File: config.mk
export PLATFORM = asap7
export DESIGN_NAME = cdc_handshake_receiver
export DESIGN_NICKNAME = d
export VERILOG_FILES = /design/src/rtl/cdc_pkg.sv /design/src/rtl/cdc_sync_bit.sv /design/src/rtl/cdc_handshake_receiver.sv
export SDC_FILE = /design/constraint.sdc
export NUM_CORES = 1
export LEC_CHECK = 0
export ABC_CLOCK_PERIOD_IN_PS = 180
export BUFFER_PORTS_ARGS = -buffer_cell BUFx2_ASAP7_75t_R
export CORE_ASPECT_RATIO = 1.25
export CORE_MARGIN = 0.75
export CORE_UTILIZATION = 51
export CORNER = BC
export CTS_CLUSTER_DIAMETER = 30
export DETAILED_ROUTE_END_ITERATION = 16
export PLACE_DENSITY = 0.88
export SLEW_MARGIN = 20
export SYNTH_ARGS = -nofsm -noshare
export SYNTH_HDL_FRONTEND = slang
export SYNTH_SLANG_ARGS = --single-unit
File: constraint.sdc
# times in ps, capacitances in fF
create_clock -name clk_dst -period 180 [get_ports clk_dst]
set_clock_uncertainty 15 [all_clocks]
set_input_delay 54 -clock clk_dst [delete_from_list [all_inputs] [get_ports clk_dst]]
set_output_delay 54 -clock clk_dst [all_outputs]
set_load 3 [all_outputs]
File: src/rtl/cdc_pkg.sv
// Types and defaults shared by both ends of the toggle req/ack CDC handshake.
package cdc_pkg;

  typedef enum logic [1:0] {
    EMPTY = 2'd0,
    ONE   = 2'd1,
    TWO   = 2'd2
  } occ_e;

  localparam int DEFAULT_SYNC_STAGES = 2;
  localparam int DEFAULT_DATA_W      = 8;

endpackage

File: src/rtl/cdc_sync_bit.sv
// N-stage single-bit synchroniser; asynchronous active-high reset clears every stage.
module cdc_sync_bit #(
  parameter int STAGES = 2
) (
  input  logic clk,
  input  logic rst,
  input  logic d,
  output logic q
);

  logic [STAGES-1:0] sync_r;

  // Shift the asynchronous input through the synchroniser chain
  always_ff @(posedge clk or posedge rst) begin
    if (rst) begin
      sync_r <= {STAGES{1'b0}};
    end else begin
      sync_r <= {sync_r[STAGES-2:0], d};
    end
  end

  assign q = sync_r[STAGES-1];

endmodule

File: src/rtl/cdc_handshake_receiver.sv
// Destination endpoint of the toggle req/ack handshake: captures the held source word,
// presents it on valid/ready and returns an ack toggle once per accepted request.
module cdc_handshake_receiver
  import cdc_pkg::*;
#(
  parameter int DATA_W      = DEFAULT_DATA_W,
  parameter int SYNC_STAGES = DEFAULT_SYNC_STAGES,
  parameter int ACK_EARLY   = 0,
  parameter int CNT_W       = 16
) (
  input  logic              clk_dst,
  input  logic              rst,
  input  logic              req_toggle_async,
  input  logic [DATA_W-1:0] data_async,
  output logic              ack_toggle,
  output logic [DATA_W-1:0] data_dst,
  output logic              valid_dst,
  input  logic              ready_dst,
  output logic              proto_err,
  output logic [CNT_W-1:0]  xfer_count
);

  localparam bit EARLY = (ACK_EARLY != 0);

  logic              req_sync_s;
  logic              req_q_r;
  logic              req_event_s;
  logic              hs_s;
  occ_e              state_r, state_nxt_s;
  logic [DATA_W-1:0] skid_r, skid_nxt_s, data_nxt_s;
  logic              valid_nxt_s, ack_nxt_s, perr_nxt_s;
  logic              ack_pending_r, pend_nxt_s;
  logic [CNT_W-1:0]  cnt_nxt_s;

  cdc_sync_bit #(.STAGES(SYNC_STAGES)) u_req_sync (
    .clk (clk_dst),
    .rst (rst),
    .d   (req_toggle_async),
    .q   (req_sync_s)
  );

  assign req_event_s = req_sync_s ^ req_q_r;
  assign hs_s        = valid_dst & ready_dst;

  // Occupancy, buffer and ack bookkeeping; a handshake frees a slot before a same-cycle capture
  always_comb begin
    state_nxt_s = state_r;
    data_nxt_s  = data_dst;
    skid_nxt_s  = skid_r;
    valid_nxt_s = valid_dst;
    ack_nxt_s   = ack_toggle;
    pend_nxt_s  = ack_pending_r;
    perr_nxt_s  = proto_err;
    if (hs_s) begin
      cnt_nxt_s = xfer_count + CNT_W'(1);
    end else begin
      cnt_nxt_s = xfer_count;
    end
    case (state_r)
      EMPTY: begin
        if (req_event_s) begin
          data_nxt_s  = data_async;
          valid_nxt_s = 1'b1;
          state_nxt_s = ONE;
          ack_nxt_s   = ack_toggle ^ EARLY;
        end else begin
          state_nxt_s = EMPTY;
        end
      end
      ONE: begin
        if (hs_s && req_event_s) begin
          data_nxt_s = data_async;
          ack_nxt_s  = ~ack_toggle;
        end else if (hs_s) begin
          valid_nxt_s = 1'b0;
          state_nxt_s = EMPTY;
          ack_nxt_s   = ack_toggle ^ ~EARLY;
        end else if (req_event_s) begin
          if (EARLY) begin
            skid_nxt_s  = data_async;
            state_nxt_s = TWO;
            pend_nxt_s  = 1'b1;
          end else begin
            perr_nxt_s = 1'b1;
          end
        end else begin
          state_nxt_s = ONE;
        end
      end
      TWO: begin
        // The deferred ack goes out on the handshake that frees the second slot
        if (hs_s && req_event_s) begin
          data_nxt_s = skid_r;
          skid_nxt_s = data_async;
          ack_nxt_s  = ack_toggle ^ ack_pending_r;
          pend_nxt_s = 1'b1;
        end else if (hs_s) begin
          data_nxt_s  = skid_r;
          state_nxt_s = ONE;
          ack_nxt_s   = ack_toggle ^ ack_pending_r;
          pend_nxt_s  = 1'b0;
        end else if (req_event_s) begin
          perr_nxt_s = 1'b1;
        end else begin
          state_nxt_s = TWO;
        end
      end
      default: begin
        state_nxt_s = EMPTY;
        valid_nxt_s = 1'b0;
        pend_nxt_s  = 1'b0;
      end
    endcase
  end

  // State and output registers
  always_ff @(posedge clk_dst or posedge rst) begin
    if (rst) begin
      req_q_r       <= 1'b0;
      state_r       <= EMPTY;
      data_dst      <= {DATA_W{1'b0}};
      skid_r        <= {DATA_W{1'b0}};
      valid_dst     <= 1'b0;
      ack_toggle    <= 1'b0;
      ack_pending_r <= 1'b0;
      proto_err     <= 1'b0;
      xfer_count    <= {CNT_W{1'b0}};
    end else begin
      req_q_r       <= req_sync_s;
      state_r       <= state_nxt_s;
      data_dst      <= data_nxt_s;
      skid_r        <= skid_nxt_s;
      valid_dst     <= valid_nxt_s;
      ack_toggle    <= ack_nxt_s;
      ack_pending_r <= pend_nxt_s;
      proto_err     <= perr_nxt_s;
      xfer_count    <= cnt_nxt_s;
    end
  end

endmodule

File: asap7_excerpts/config.mk
# Excerpt of asap7/config.mk
# A value set with ?= is a default, which the design's own settings replace.
export DONT_USE_CELLS          = *x1p*_ASAP7* *xp*_ASAP7*
export DONT_USE_CELLS          += SDF* ICG*
export PLACE_DENSITY ?= 0.60
export MIN_ROUTING_LAYER       ?= M2
export MIN_CLK_ROUTING_LAYER   ?= M4
export MAX_ROUTING_LAYER       ?= M7
File: asap7_excerpts/tech.lef
# Excerpt of asap7/lef/asap7_tech_1x_201209.lef
LAYER M2
  TYPE ROUTING ;
  DIRECTION HORIZONTAL ;
  WIDTH 0.018 ;
  PITCH 0.045 0.036 ;
END M2
LAYER M3
  TYPE ROUTING ;
  DIRECTION VERTICAL ;
  PITCH 0.036 ;
  WIDTH 0.018 ;
END M3
LAYER M4
  TYPE ROUTING ;
  DIRECTION HORIZONTAL ;
  PITCH 0.048 ;
  WIDTH 0.024 ;
END M4
LAYER M5
  TYPE ROUTING ;
  DIRECTION VERTICAL ;
  PITCH 0.048 ;
  WIDTH 0.024 ;
END M5
LAYER M6
  TYPE ROUTING ;
  DIRECTION HORIZONTAL ;
  PITCH 0.064 ;
  WIDTH 0.032 ;
END M6
LAYER M7
  TYPE ROUTING ;
  DIRECTION VERTICAL ;
  PITCH 0.064 ;
  WIDTH 0.032 ;
  TYPE ROUTING ;
  DIRECTION VERTICAL ;
END M7
# Excerpt of asap7/lef/asap7sc7p5t_28_R_1x_220121a.lef
SITE asap7sc7p5t
  CLASS CORE ;
  SIZE 0.054 BY 0.270 ;
END asap7sc7p5t
File: asap7_excerpts/setRC.tcl
# Excerpt of asap7/setRC.tcl
# Resistance in kohm and capacitance in fF, per um of wire. Final timing uses extracted values instead.
set_layer_rc -layer M2 -resistance 4.62311E-02 -capacitance 1.84542E-01
set_layer_rc -layer M3 -resistance 3.63251E-02 -capacitance 1.53955E-01
set_layer_rc -layer M4 -resistance 2.03083E-02 -capacitance 1.89434E-01
set_layer_rc -layer M5 -resistance 1.93005E-02 -capacitance 1.71593E-01
set_layer_rc -layer M6 -resistance 1.18619E-02 -capacitance 1.76146E-01
set_layer_rc -layer M7 -resistance 1.25311E-02 -capacitance 1.47030E-01
set_wire_rc -signal -resistance 3.23151E-02 -capacitance 1.73323E-01
set_wire_rc -clock -resistance 5.13971E-02 -capacitance 1.44549E-01
File: asap7_excerpts/cells.lib
/* Parts of the Liberty data used for synthesis and timing (excerpt, values as in the source).
   Cells: for some kinds of gate, the type with the most instances after synthesis (run 1). It also
   covers part of the worst setup path after layout (run 1). Some of that path's arcs have their
   delay table, with only the index points near the path's slews and loads. All files have the units
   and conditions of the first. Everything else is left out. */
/* asap7/lib/NLDM/asap7sc7p5t_AO_RVT_FF_nldm_211120.lib.gz */
library (asap7sc7p5t_AO_RVT_FF_nldm_211120) {
  delay_model : table_lookup;
  capacitive_load_unit (1,ff);
  leakage_power_unit : "1pW";
  time_unit : "1ps";
  voltage_unit : "1V";
  nom_temperature : 0;
  nom_voltage : 0.77;
  operating_conditions (PVT_0P77V_0C) {
    process : 1;
    temperature : 0;
    voltage : 0.77;
  }
  cell (AO21x1_ASAP7_75t_R) {
    area : 0.08748;
    leakage_power () {
      value : 82.0151;
    }
    pin (Y) {
      direction : output;
      function : "(A1 * A2) + (B)";
    }
    pin (A1) {
      direction : input;
      capacitance : 0.620008;
      rise_capacitance : 0.620008;
      fall_capacitance : 0.611597;
    }
    pin (A2) {
      direction : input;
      capacitance : 0.634173;
      rise_capacitance : 0.634173;
      fall_capacitance : 0.634001;
    }
    pin (B) {
      direction : input;
      capacitance : 0.634463;
      rise_capacitance : 0.626818;
      fall_capacitance : 0.634463;
    }
  }
}
/* asap7/lib/NLDM/asap7sc7p5t_INVBUF_RVT_FF_nldm_220122.lib.gz */
library (asap7sc7p5t_INVBUF_RVT_FF_nldm_211120) {
  lu_table_template (delay_template_7x7_x1) {
    variable_1 : input_net_transition;
    variable_2 : total_output_net_capacitance;
  }
  cell (BUFx6f_ASAP7_75t_R) {
    area : 0.1458;
    pin (Y) {
      direction : output;
      function : "A";
      timing () {
        related_pin : "A";
        timing_sense : positive_unate;
        timing_type : combinational;
        cell_fall (delay_template_7x7_x1) {
          index_1 ("5, 10, 20, 40");
          index_2 ("5.76, 11.52");
          values ( \
            "13.293, 16.0337", \
            "14.9841, 17.745", \
            "18.0847, 20.795", \
            "22.59, 25.426" \
          );
        }
      }
    }
    pin (A) {
      direction : input;
      capacitance : 1.33316;
      rise_capacitance : 1.33316;
      fall_capacitance : 1.32962;
    }
  }
  cell (INVx1_ASAP7_75t_R) {
    area : 0.04374;
    leakage_power () {
      value : 32.6162;
    }
    pin (Y) {
      direction : output;
      function : "!A";
    }
    pin (A) {
      direction : input;
      capacitance : 0.683716;
      rise_capacitance : 0.683678;
      fall_capacitance : 0.683716;
    }
  }
}
/* asap7/lib/NLDM/asap7sc7p5t_SIMPLE_RVT_FF_nldm_211120.lib.gz */
library (asap7sc7p5t_SIMPLE_RVT_FF_nldm_250407) {
  lu_table_template (delay_template_7x7) {
    variable_1 : input_net_transition;
    variable_2 : total_output_net_capacitance;
  }
  cell (NAND2x1_ASAP7_75t_R) {
    area : 0.08748;
    cell_leakage_power : 73.0228;
    leakage_power () {
      value : 73.0228;
    }
    pin (Y) {
      direction : output;
      function : "(!A) + (!B)";
    }
    pin (A) {
      direction : input;
      capacitance : 1.07898;
      rise_capacitance : 1.07898;
      fall_capacitance : 1.04531;
    }
    pin (B) {
      direction : input;
      capacitance : 1.08055;
      rise_capacitance : 1.07894;
      fall_capacitance : 1.08055;
    }
  }
  cell (OR2x2_ASAP7_75t_R) {
    area : 0.08748;
    pin (Y) {
      direction : output;
      function : "(A) + (B)";
      timing () {
        related_pin : "A";
        timing_sense : positive_unate;
        timing_type : combinational;
        cell_fall (delay_template_7x7) {
          index_1 ("10, 20");
          index_2 ("1.44, 2.88");
          values ( \
            "17.8061, 20.2612", \
            "20.041, 22.4971" \
          );
        }
      }
    }
    pin (A) {
      direction : input;
      capacitance : 0.574119;
      rise_capacitance : 0.561511;
      fall_capacitance : 0.574119;
    }
    pin (B) {
      direction : input;
      capacitance : 0.572042;
      rise_capacitance : 0.572042;
      fall_capacitance : 0.571471;
    }
  }
  cell (XNOR2x2_ASAP7_75t_R) {
    area : 0.16038;
    cell_leakage_power : 154.365;
    leakage_power () {
      value : 154.365;
    }
    pin (Y) {
      direction : output;
      function : "(A * B) + (!A * !B)";
      timing () {
        related_pin : "B";
        timing_sense : non_unate;
        timing_type : combinational;
        cell_rise (delay_template_7x7) {
          index_1 ("5, 10, 20");
          index_2 ("1.44, 2.88");
          values ( \
            "20.2804, 22.5535", \
            "21.748, 24.0141", \
            "24.3823, 26.647" \
          );
        }
      }
    }
    pin (A) {
      direction : input;
      capacitance : 1.08224;
      rise_capacitance : 1.07583;
      fall_capacitance : 1.08224;
    }
    pin (B) {
      direction : input;
      capacitance : 1.01434;
      rise_capacitance : 1.01434;
      fall_capacitance : 0.918217;
    }
  }
}
/* asap7/lib/NLDM/asap7sc7p5t_SEQ_RVT_FF_nldm_220123.lib */
library (asap7sc7p5t_SEQ_RVT_FF_nldm_220123) {
  lu_table_template (delay_template_7x7) {
    variable_1 : input_net_transition;
    variable_2 : total_output_net_capacitance;
  }
  cell (DFFASRHQNx1_ASAP7_75t_R) {
    area : 0.37908;
    leakage_power () {
      value : 190.671;
    }
    pin (QN) {
      direction : output;
      function : "IQN";
      timing () {
        related_pin : "CLK";
        timing_sense : non_unate;
        timing_type : rising_edge;
        cell_fall (delay_template_7x7) {
          index_1 ("10, 20, 40, 80");
          index_2 ("0.72, 1.44, 2.88, 5.76");
          values ( \
            "38.0546, 41.9779, 48.2945, 57.9249", \
            "40.8568, 44.7739, 51.0991, 60.73", \
            "45.0069, 48.9207, 55.2367, 64.8754", \
            "50.5199, 54.4289, 60.7485, 70.3828" \
          );
        }
      }
    }
    pin (CLK) {
      direction : input;
      capacitance : 0.503152;
      rise_capacitance : 0.503152;
      fall_capacitance : 0.502958;
    }
    pin (D) {
      direction : input;
      capacitance : 0.623429;
      rise_capacitance : 0.623429;
      fall_capacitance : 0.620511;
    }
    pin (RESETN) {
      direction : input;
      capacitance : 0.802909;
      rise_capacitance : 0.802909;
      fall_capacitance : 0.800303;
    }
    pin (SETN) {
      direction : input;
      capacitance : 1.16446;
      rise_capacitance : 1.16211;
      fall_capacitance : 1.16446;
    }
    ff (IQN,IQNN) {
      clear : "!SETN";
      clocked_on : "CLK";
      next_state : "!D";
      preset : "!RESETN";
    }
  }
}
* The excerpt's cells in the synthesized netlist (run 1)
Cells by type:
- INVx1 | number 42, area of all instances 1.837 um^2
- DFFASRHQNx1 | number 41, area of all instances 15.542 um^2
- AO21x1 | number 14, area of all instances 1.225 um^2
- NAND2x1 | number 11, area of all instances 0.962 um^2
- XNOR2x2 | number 10, area of all instances 1.604 um^2
- OR2x2 | number 2, area of all instances 0.175 um^2
- BUFx6f | number 1, area of all instances 0.146 um^2
- other types (21) | number 79, area of all instances 8.281 um^2
- total | number 200, area of all instances 29.772 um^2

* Cell delays on the worst setup path of the routed design (run 1)
Loads are pin plus wire capacitance. Wire resistance can move a delay away from a plain table lookup.
Launch: path kind register -> register, clock arrival at the launching flip-flop 38.3 ps
Arcs:
- DFFASRHQNx1 | timing arc CLK->QN, transitions rise->fall, wire delay to the input 0.0 ps, slew at the input 26.0 ps, fanout 2, output load 1.54 fF, cell delay 46.4 ps
- OR2x2 | timing arc A->Y, transitions fall->fall, wire delay to the input 0.1 ps, slew at the input 19.7 ps, fanout 2, output load 1.38 fF, cell delay 19.8 ps
- OR5x1 | timing arc B->Y, transitions fall->fall, wire delay to the input 0.1 ps, slew at the input 8.0 ps, fanout 1, output load 1.47 fF, cell delay 31.4 ps
- BUFx6f | timing arc A->Y, transitions fall->fall, wire delay to the input 0.1 ps, slew at the input 15.5 ps, fanout 12, output load 9.20 fF, cell delay 17.9 ps
- OR3x4 | timing arc C->Y, transitions fall->fall, wire delay to the input 1.3 ps, slew at the input 12.8 ps, fanout 2, output load 1.70 fF, cell delay 34.2 ps
- XNOR2x2 | timing arc B->Y, transitions fall->rise, wire delay to the input 0.1 ps, slew at the input 12.2 ps, fanout 1, output load 0.77 fF, cell delay 21.3 ps
End of the path: data arrival time 211.1 ps, required time 191.7 ps, slack -19.4 ps

==> results of run 1 <==
-- logic make-up after synthesis --
group | count (synthesis) | share of synthesized area (%)
XOR/XNOR | 15 | 8.28
other | 1 | 0.147
buffers and inverters | 49 | 8.28
AND/OR/NAND/NOR | 55 | 17.2
AO/OA/AOI/OAI | 39 | 13.9
flip-flops | 41 | 52.2
-- cell usage in the layout, fill, tap and decap left out, drive strengths merged, types with 2 or more instances in the layout --
cell type,n
AND2,5
OR2,2
XNOR2,14
AO21,14
OR3,9
OA21,10
AND3,9
NAND2,11
TIEHI,41
OR4,4
OR5,4
NOR2,9
DFFASRHQN,41
INV,42
OAI21,3
AND4,2
AO22,8
BUF,118
-- critical path: cells and delay by family, from the launching register on --
| kind | cells | cell delay [ps] |
|---|---|---|
| flip-flops | 1 | 46 |
| XOR/XNOR | 1 | 21 |
| AND/OR/NAND/NOR | 3 | 85 |
| buffers and inverters | 1 | 18 |
-- stage by stage --
| step | instance area [µm²] | utilization (%) | TNS (ps) |
|---|---|---|---|
| 2_1_floorplan | 31.9 | - | -135 |
| 3_3_place_gp | 38.0 | 66.7 | -373 |
| 3_5_place_dp | 38.0 | 66.7 | -411 |
| 4_1_cts | 42.2 | 74.1 | -278 |
| 5_1_grt | 44.4 | 78.0 | -576 |
| 6_report | 44.4 | 78.0 | -364 |
-- repair_timing --
| item | 4_1_cts | 5_1_grt |
|---|---|---|
| hold buffers | 1 | 0 |
| gates cloned | 0 | 1 |
| hold endpoints to repair | 1 | 0 |
| resized for setup | 48 | 15 |
| setup buffers | 28 | 19 |
| endpoints found under the setup margin | 52 | 54 |
| pin swaps | 3 | 4 |
-- state kept, by name (all words and copies together) (netlist names) --
name               flops
skid_r                 8
xfer_count            16
state_r                2
ack_toggle             1
u_req_sync.sync_r      2
ack_pending_r          1
valid_dst              1
proto_err              1
data_dst               8
req_q_r                1
-- where the power goes --
group	internal (mW)	leakage [nW]	switching (mW)
combinational	0.522	20.0	0.369
sequential	0.435	4.91	0.0533
clock	0.0752	0.446	0.104
-- layout make-up --
class	count	area, µm²	area share (%)
Clock buffer	6	0.598	1.35
Inverter	42	2.10	4.73
Multi-Input combinational cell	109	12.0	27.1
Sequential cell	41	15.5	35.0
Tap cell	62	1.81	4.07
Tie cell	41	1.79	4.04
Timing Repair Buffer	112	10.5	23.7
-- metal layers --
layer | GRT usage (%) | routed length, µm | up-vias
M7 | 0 | 0 | -
M4 | 2.53 | 41 | 30
M3 | 21.3 | 368 | 128
M2 | 16.5 | 195 | 1277
M1 | - | - | 897
M6 | 0 | 0 | 0
M5 | 2.80 | 19 | 0
-- final timing paths --
| check | cells after the start | from | endpoint | slack, ps |
|---|---|---|---|---|
| max reg2reg | 5 | xfer_count[0] | xfer_count[6] | -19 |
| max | 5 | xfer_count[0] | xfer_count[6] | -19 |
| min reg2reg | 1 | u_req_sync.sync_r[0] | u_req_sync.sync_r[1] | 17 |
| min | 2 | req_toggle_async | u_req_sync.sync_r[0] | 8 |
| min in group asynchronous | 3 | rst | xfer_count[15] | 15 |
| max in group asynchronous | 3 | rst | xfer_count[10] | 111 |
==> run metrics, run 1 <==
Period Utilization, post-route=111%; IR drop worst, VDD=6.62 mV; dominant synthesized flop cell=DFFASRHQNx1; TritonCTS buffer count=5; vias in the first global route=2277; Synth top cells by count=INVx1, DFFASRHQNx1, AO21x1; clock slew at reported path FFs=26 ps; kind of critical path=reg2reg; syn avg cell area=0.149 µm²; worst-margin pin slew=66.9 ps; Iter 0 DRT Violations=34; CP max stage delay=46 ps; CP Max Fanout=12; Synth async-reset ratio=100%; Syn Inst Count=200; power per cell area=35100 mW/mm²; Design Power=1.56 mW; # nets final=364; maximum root-to-sink buffer count=2; drt pass-1 iters=3; RSZ-0062 raised after global routing=true; WL final=625 µm; Place WS=-30.6 ps; CTS tree=done; Core Footprint=56.9 µm²; DR WL/cell=1.51 µm; Finished Layout Cells=413; share of cells above drive strength 1=48.7%; FF+latch count, synth=41; IO Port Bufs=38; startpoint types=flip-flop; Skew-Pair Late Insertion Delay=39 ps; Clock Sinks=41; Yosys top cell by area=DFFASRHQNx1; CP max stage cell=DFFASRHQNx1; die height=10.0 µm; synthesis-to-layout area growth=49.2%; # fillers=259; GPL Wtd Cong=0.549; Max-Cap Viols=0; grt total ovfl=0; ports placed on the boundary=39; Leak Pwr=25.4 nW; post-synth cell types=28; Final Hold Vio Count=0; Cell Area, Synth=29.8 µm²; Core Rows=31; Setup crit end kind=flip-flop; outcome=finished, violations left; Max-slew headroom=79.1%; final worst setup slack=-19.4 ps; fmax=5.02 GHz; vias after detailed routing=2332; vias per cell=5.65; Final setup viols=42; failing checks=negative setup slack; full die area=83.7 µm²; top cell type's share of synthesized area=52.2%; Slew Limit Fails=0; Yosys warnings=1; Starting Density=52.3%; Placed Cells=358; total track usage=8.94%; antenna cell count=0; largest net degree at the start of global routing=42; hpwl dp=391 µm; root buffer cell=BUFx2; cell with the most instances after synthesis=INVx1; Seq/Total Area, Yosys=52.2%; Min Hold Slack=7.86 ps; top cells by area, synth=DFFASRHQNx1, INVx1, XNOR2x2; Data arrival, critical path=211 ps; global-route wire length before repair=941 µm; CTS HTree Levels=2; Min-Delay Path Class=in2reg; DRT antenna net count=0; CP required=192 ps; DRC Markers=0; Tmin final=199 ps; Die W=8.33 µm; worst path cell trace=OR2x2, OR5x1, BUFx6f, OR3x4, XNOR2x2
No activity file was read; power rests on OpenSTA's default activity.
==> run 2: changes to the inputs <==
ABC_CLOCK_PERIOD_IN_PS = 225   (was 180)
CELL_PAD_IN_SITES_DETAIL_PLACEMENT = 2   (was not set)
CELL_PAD_IN_SITES_GLOBAL_PLACEMENT = 2   (was not set)
CORE_UTILIZATION = 38   (was 51)
PLACE_DENSITY = 0.92   (was 0.88)
clock period = 225 ps   (was 180 ps; I/O delays follow)
==> run metrics, run 2 (synthesis results as in run 1) <==
hpwl dp=467 µm (+19%); vias per cell=5.57 (-1.3%); fmax=4.57 GHz; max reg flops=16 (unchanged); Min Hold Slack=8.82 ps (+0.963 ps); global-route wire length before repair=979 µm (+4.0%); Post-DP Area=36.8 µm² (-3.3%); power per cell area=25900 mW/mm² (-26%); WL final=593 µm (-5.1%); final instance area=37.5 µm² (-15%); Period Utilization, post-route=97.2%; Starting Density=38.9% (-13 points); TritonCTS buffer count=5 (unchanged); Skew-Pair Late Insertion Delay=39 ps (about the same); Clk pwr share=15.3% (+3.8 points); Top Registers=xfer_count x16, data_dst x8, skid_r x8; DRT antenna net count=0 (unchanged); Max-Cap Viols=0 (unchanged); Iter 0 DRT Violations=50 (+47%); CP Max Fanout=7 (-5); Tmin final=219 ps; vias in the first global route=2072 (-9.0%); NetSw=366 µW (-30%); vias after detailed routing=2018 (-13%); IR drop worst, VDD=5.02 mV (-24%); Final Hold Vio Count=0 (unchanged); most common cell after layout, fill and taps aside=BUFx2; drt pass-1 iters=3 (unchanged); Place WS=2.78 ps (+33.4 ps); Clock Sinks=41 (unchanged); antenna cell count=0 (unchanged); total track usage=7.31% (-1.6 points); ports placed on the boundary=39 (unchanged); # fillers=520 (+100%); Min-Delay Path Class=in2reg; startpoint types=flip-flop; Die W=9.42 µm (+13%); Reg with most FFs=xfer_count; Core Util, Final=49.0% (-29 points); most frequent cells in the layout=BUFx2, INVx1, DFFASRHQNx1, TIEHIx1, AO21x1; full die area=107 µm² (+28%); Finished Layout Cells=362 (-12%); grt total ovfl=0 (unchanged); worst-margin pin slew=74.6 ps (+7.67 ps); root buffer cell=BUFx2; final worst setup slack=6.40 ps (+25.8 ps); Design Power=974 µW (-37%); # nets final=301 (-17%); Placed Cells=353 (-1.4%); Setup crit end kind=output port; synthesis-to-layout area growth=26.1%; Max-slew headroom=76.7% (-2.4 points); outcome=finished, final reports clean; clock slew at reported path FFs=27 ps (about the same); maximum root-to-sink buffer count=2 (unchanged); Core Rows=36 (+16%); GPL Wtd Cong=0.557 (+1.4%); die height=11.4 µm (+13%); largest net degree at the start of global routing=19 (-55%); IO Port Bufs=38 (unchanged); share of cells above drive strength 1=31.0% (-18 points); DRC Markers=0 (unchanged); CTS HTree Levels=2 (unchanged); Slew Limit Fails=0 (unchanged); share of power burned in combinational logic=42.7% (-15 points); DR WL/cell=1.64 µm (+8.2%); Data arrival, critical path=136 ps (-75 ps); switch share=37.6% (+3.9 points); CTS tree=done; Int Pwr=608 µW (-41%); kind of critical path=reg2out; setup TNS=0 ps (+364 ps); Core Footprint=76.6 µm² (+35%); Final setup viols=0 (-100%); # hold bufs at CTS=0 (-1); Leak Pwr=17.9 nW (-29%); CP required=143 ps (-49 ps); Seq pwr share=42.0% (+11 points)
[run 2: final cells by class]
class | count | area, µm² | share of cell area [%]
clock buffer | 7 | 0.612 | 1.63
multi-input combinational | 109 | 11.7 | 31.2
tie | 41 | 1.79 | 4.78
timing repair buffer | 49 | 3.85 | 10.3
sequential | 41 | 15.5 | 41.4
inverter | 42 | 1.85 | 4.93
clock inverter | 1 | 0.0729 | 0.194
tap | 72 | 2.10 | 5.59
[run 2: routing by layer]
layer / GRT usage, % / wire length [µm] / up-vias / share of wire [%]
M4: 2.08 / 34 / 24 / 5.7
M3: 16.6 / 322 / 75 / 54
M2: 14.5 / 217 / 1147 / 37
M1: - / - / 772 / -
M6: 0 / 0 / 0 / 0
M7: 0 / 0 / - / 0
M5: 2.16 / 19 / 0 / 3.2
[run 2: critical path, cell delays in order, from the launching register on]
cell	delay, ps
DFFASRHQNx1	56
INVx2	19
BUFx2	21
[run 2: repair_timing]
action                                  in CTS  in global routing
endpoints found under the setup margin       1                  1
setup buffers                                0                  1
resized for setup                            1                  0
hold endpoints to repair                     0                  0
[run 2: path summary, 6_finish.rpt]
kind,slack [ps],from,to,depth (start not counted)
hold reg to reg,18,u_req_sync.sync_r[0],u_req_sync.sync_r[1],1
min in group asynchronous,25,rst,data_dst[6],2
setup reg to reg,15,xfer_count[0],xfer_count[15],5
max in group asynchronous,111,rst,proto_err,3
hold / removal,9,req_toggle_async,u_req_sync.sync_r[0],1
setup / recovery,6,valid_dst,valid_dst,2
[run 2: power groups by stage]
stage	Combinational, mW	Sequential (mW)	Clock (mW)
finish	0.416	0.410	0.149
floorplan	0.295	0.411	0
global route	0.436	0.414	0.159
global placement	0.403	0.413	0
detailed placement	0.411	0.417	0
CTS	0.413	0.410	0.151
==> run 3: changes to the inputs <==
CORE_ASPECT_RATIO = not set   (was 1.25)
RECOVER_POWER = 50   (was not set)
==> run metrics, run 3 (synthesis results as in run 1) <==
outcome=finished, final reports clean; Crit path buffers/inverters=3 (+1); CP Max Fanout=5 (-2); most common cell after layout, fill and taps aside=BUFx2; Seq. cell area=15.5 µm² (unchanged); Top Registers=xfer_count x16, data_dst x8, skid_r x8; fmax=4.63 GHz (+1.2%); Core Footprint=76.0 µm² (-0.76%); synthesis-to-layout area growth=25.7%; antenna cell count=0 (unchanged); Period Utilization, post-route=96.0% (-1.2 points); CTS tree=done; hpwl dp=450 µm (-3.6%); Starting Density=39.1% (+0.30 points); WHS Endpoint=u_req_sync.sync_r[0]; IR drop worst, VDD=4.88 mV (-2.7%); Core Rows=32 (-11%); DRC Markers=0 (unchanged); RR Endpoint=xfer_count[15]; total track usage=7.10% (-0.21 points); # fillers=513 (-1.3%); root buffer cell=BUFx2; vias per cell=5.78 (+3.7%); worst path cell trace=BUFx3, INVx1, BUFx2; Max-slew headroom=57.5% (-19 points); final worst setup slack=9.03 ps (+2.63 ps); die height=10.4 µm (-9.2%); kind of critical path=reg2out; GPL Wtd Cong=0.537 (-3.6%); maximum root-to-sink buffer count=2 (unchanged); Reg with most FFs=xfer_count; startpoint types=flip-flop; TritonCTS buffer count=5 (unchanged); DR WL/cell=1.69 µm (+2.9%); flop2flop setup slack=19 ps (+4 ps); R2R Path Start=xfer_count[0]; max reg flops=16 (unchanged); DRT antenna net count=0 (unchanged); CP top delay family=flip-flops; Worst Reg-to-Reg Cells=5 (unchanged); share of cells above drive strength 1=30.8% (-0.24 points); ports placed on the boundary=39 (unchanged); vias after detailed routing=2040 (+1.1%); worst hold path depth=1 (unchanged); WL final=595 µm (+0.34%); largest net degree at the start of global routing=42 (+23); Clock Sinks=41 (unchanged); CP max stage cell=DFFASRHQNx1; IO Port Bufs=38 (unchanged); Setup crit end kind=output port; RSZ-0062 raised after global routing=false; vias in the first global route=2130 (+2.8%); drt pass-1 iters=2 (-1); multi-input combinational cell area=11.7 µm² (unchanged); # nets final=300 (-0.33%); hold path start=req_toggle_async; global-route wire length before repair=993 µm (+1.4%); Die W=10.4 µm (+9.9%); Data arrival, critical path=133 ps (-3 ps); Min-Delay Path Class=in2reg; full die area=107 µm² (-0.14%); most frequent cells in the layout=BUFx2, INVx1, DFFASRHQNx1, TIEHIx1, AO21x1; Final Hold Vio Count=0 (unchanged); grt total ovfl=0 (unchanged); setup TNS=0 ps (unchanged); Tmin final=216 ps (-2.63 ps); CTS HTree Levels=2 (unchanged); Leak Pwr=18.1 nW (+0.74%); CP required=143 ps (about the same); Max-Cap Viols=0 (unchanged); CP max stage delay=48 ps (-8 ps); Skew-Pair Late Insertion Delay=41 ps (+2 ps); clock slew at reported path FFs=30 ps (+3 ps); critical path launch point=xfer_count[7]; worst-margin pin slew=136 ps (+61.3 ps); Place WS=2.61 ps (-0.174 ps); power per cell area=27100 mW/mm² (+4.4%); Final setup viols=0 (unchanged); Slew Limit Fails=0 (unchanged); Iter 0 DRT Violations=22 (-56%)
-- run 3: routing by layer --
metal | wire, µm | global-route usage, % | part of all wire (%) | vias to the layer above
M4 | 22 | 1.53 | 3.7 | 30
M2 | 235 | 14.8 | 39 | 1172
M1 | - | - | - | 770
M6 | 0 | 0 | 0 | 0
M7 | 0 | 0 | 0 | -
M3 | 311 | 15.4 | 52 | 68
M5 | 24 | 2.64 | 4.0 | 0
-- run 3: worst max path at each step --
stage                     end  slack (ps)  cells past startpoint
6_report        xfer_count[7]           9                      3
5_1_grt         xfer_count[7]           2                      3
4_1_cts         xfer_count[7]           7                      3
3_5_place_dp   xfer_count[10]           3                      6
3_3_place_gp   xfer_count[15]           5                      6
2_1_floorplan  xfer_count[10]          14                      5
-- run 3: worst reg2reg max path, stage delays in order (launching register included) --
cell	delay, ps
DFFASRHQNx1	51
OR2x2	21
OR5x1	38
BUFx6f	19
OR5x1	38
XNOR2x1	10
-- run 3: final cells by class --
class / instances / area share (%)
flip-flops and latches: 41 / 41.5
multi-input cells: 109 / 31.3
repair buffers: 48 / 9.97
well taps: 64 / 4.99
inverters: 42 / 4.95
tie cells: 41 / 4.79
clock buffers: 7 / 2.22
clock inverters: 1 / 0.234
-- run 3: per-stage QoR --
stage / instances / util (%) / hold slack, ps / cell area (µm²) / total power [mW]
2_1_floorplan: 240 / - / 15.8 / 31.5 / 0.706
3_3_place_gp: 344 / 47.9 / 16.5 / 36.4 / 0.817
3_5_place_dp: 344 / 47.9 / 17.9 / 36.4 / 0.829
4_1_cts: 353 / 49.3 / 7.53 / 37.5 / 1.02
5_1_grt: 353 / 49.2 / 4.86 / 37.4 / 1.05
6_report: 353 / 49.2 / 8.30 / 37.4 / 1.01
-- run 3: power breakdown --
group          total (mW)  internal, mW  switching (mW)
clock               0.190        0.0934          0.0962
sequential          0.409         0.348          0.0604
combinational       0.415         0.200           0.215
total                1.01         0.642           0.372
-- run 3: timing repair --
action	4_1_cts	5_1_grt
gates resized for setup	1	0
endpoints found under the setup margin	1	0
setup buffers	1	0
hold buffers	0	0
endpoints found under the hold margin	0	0
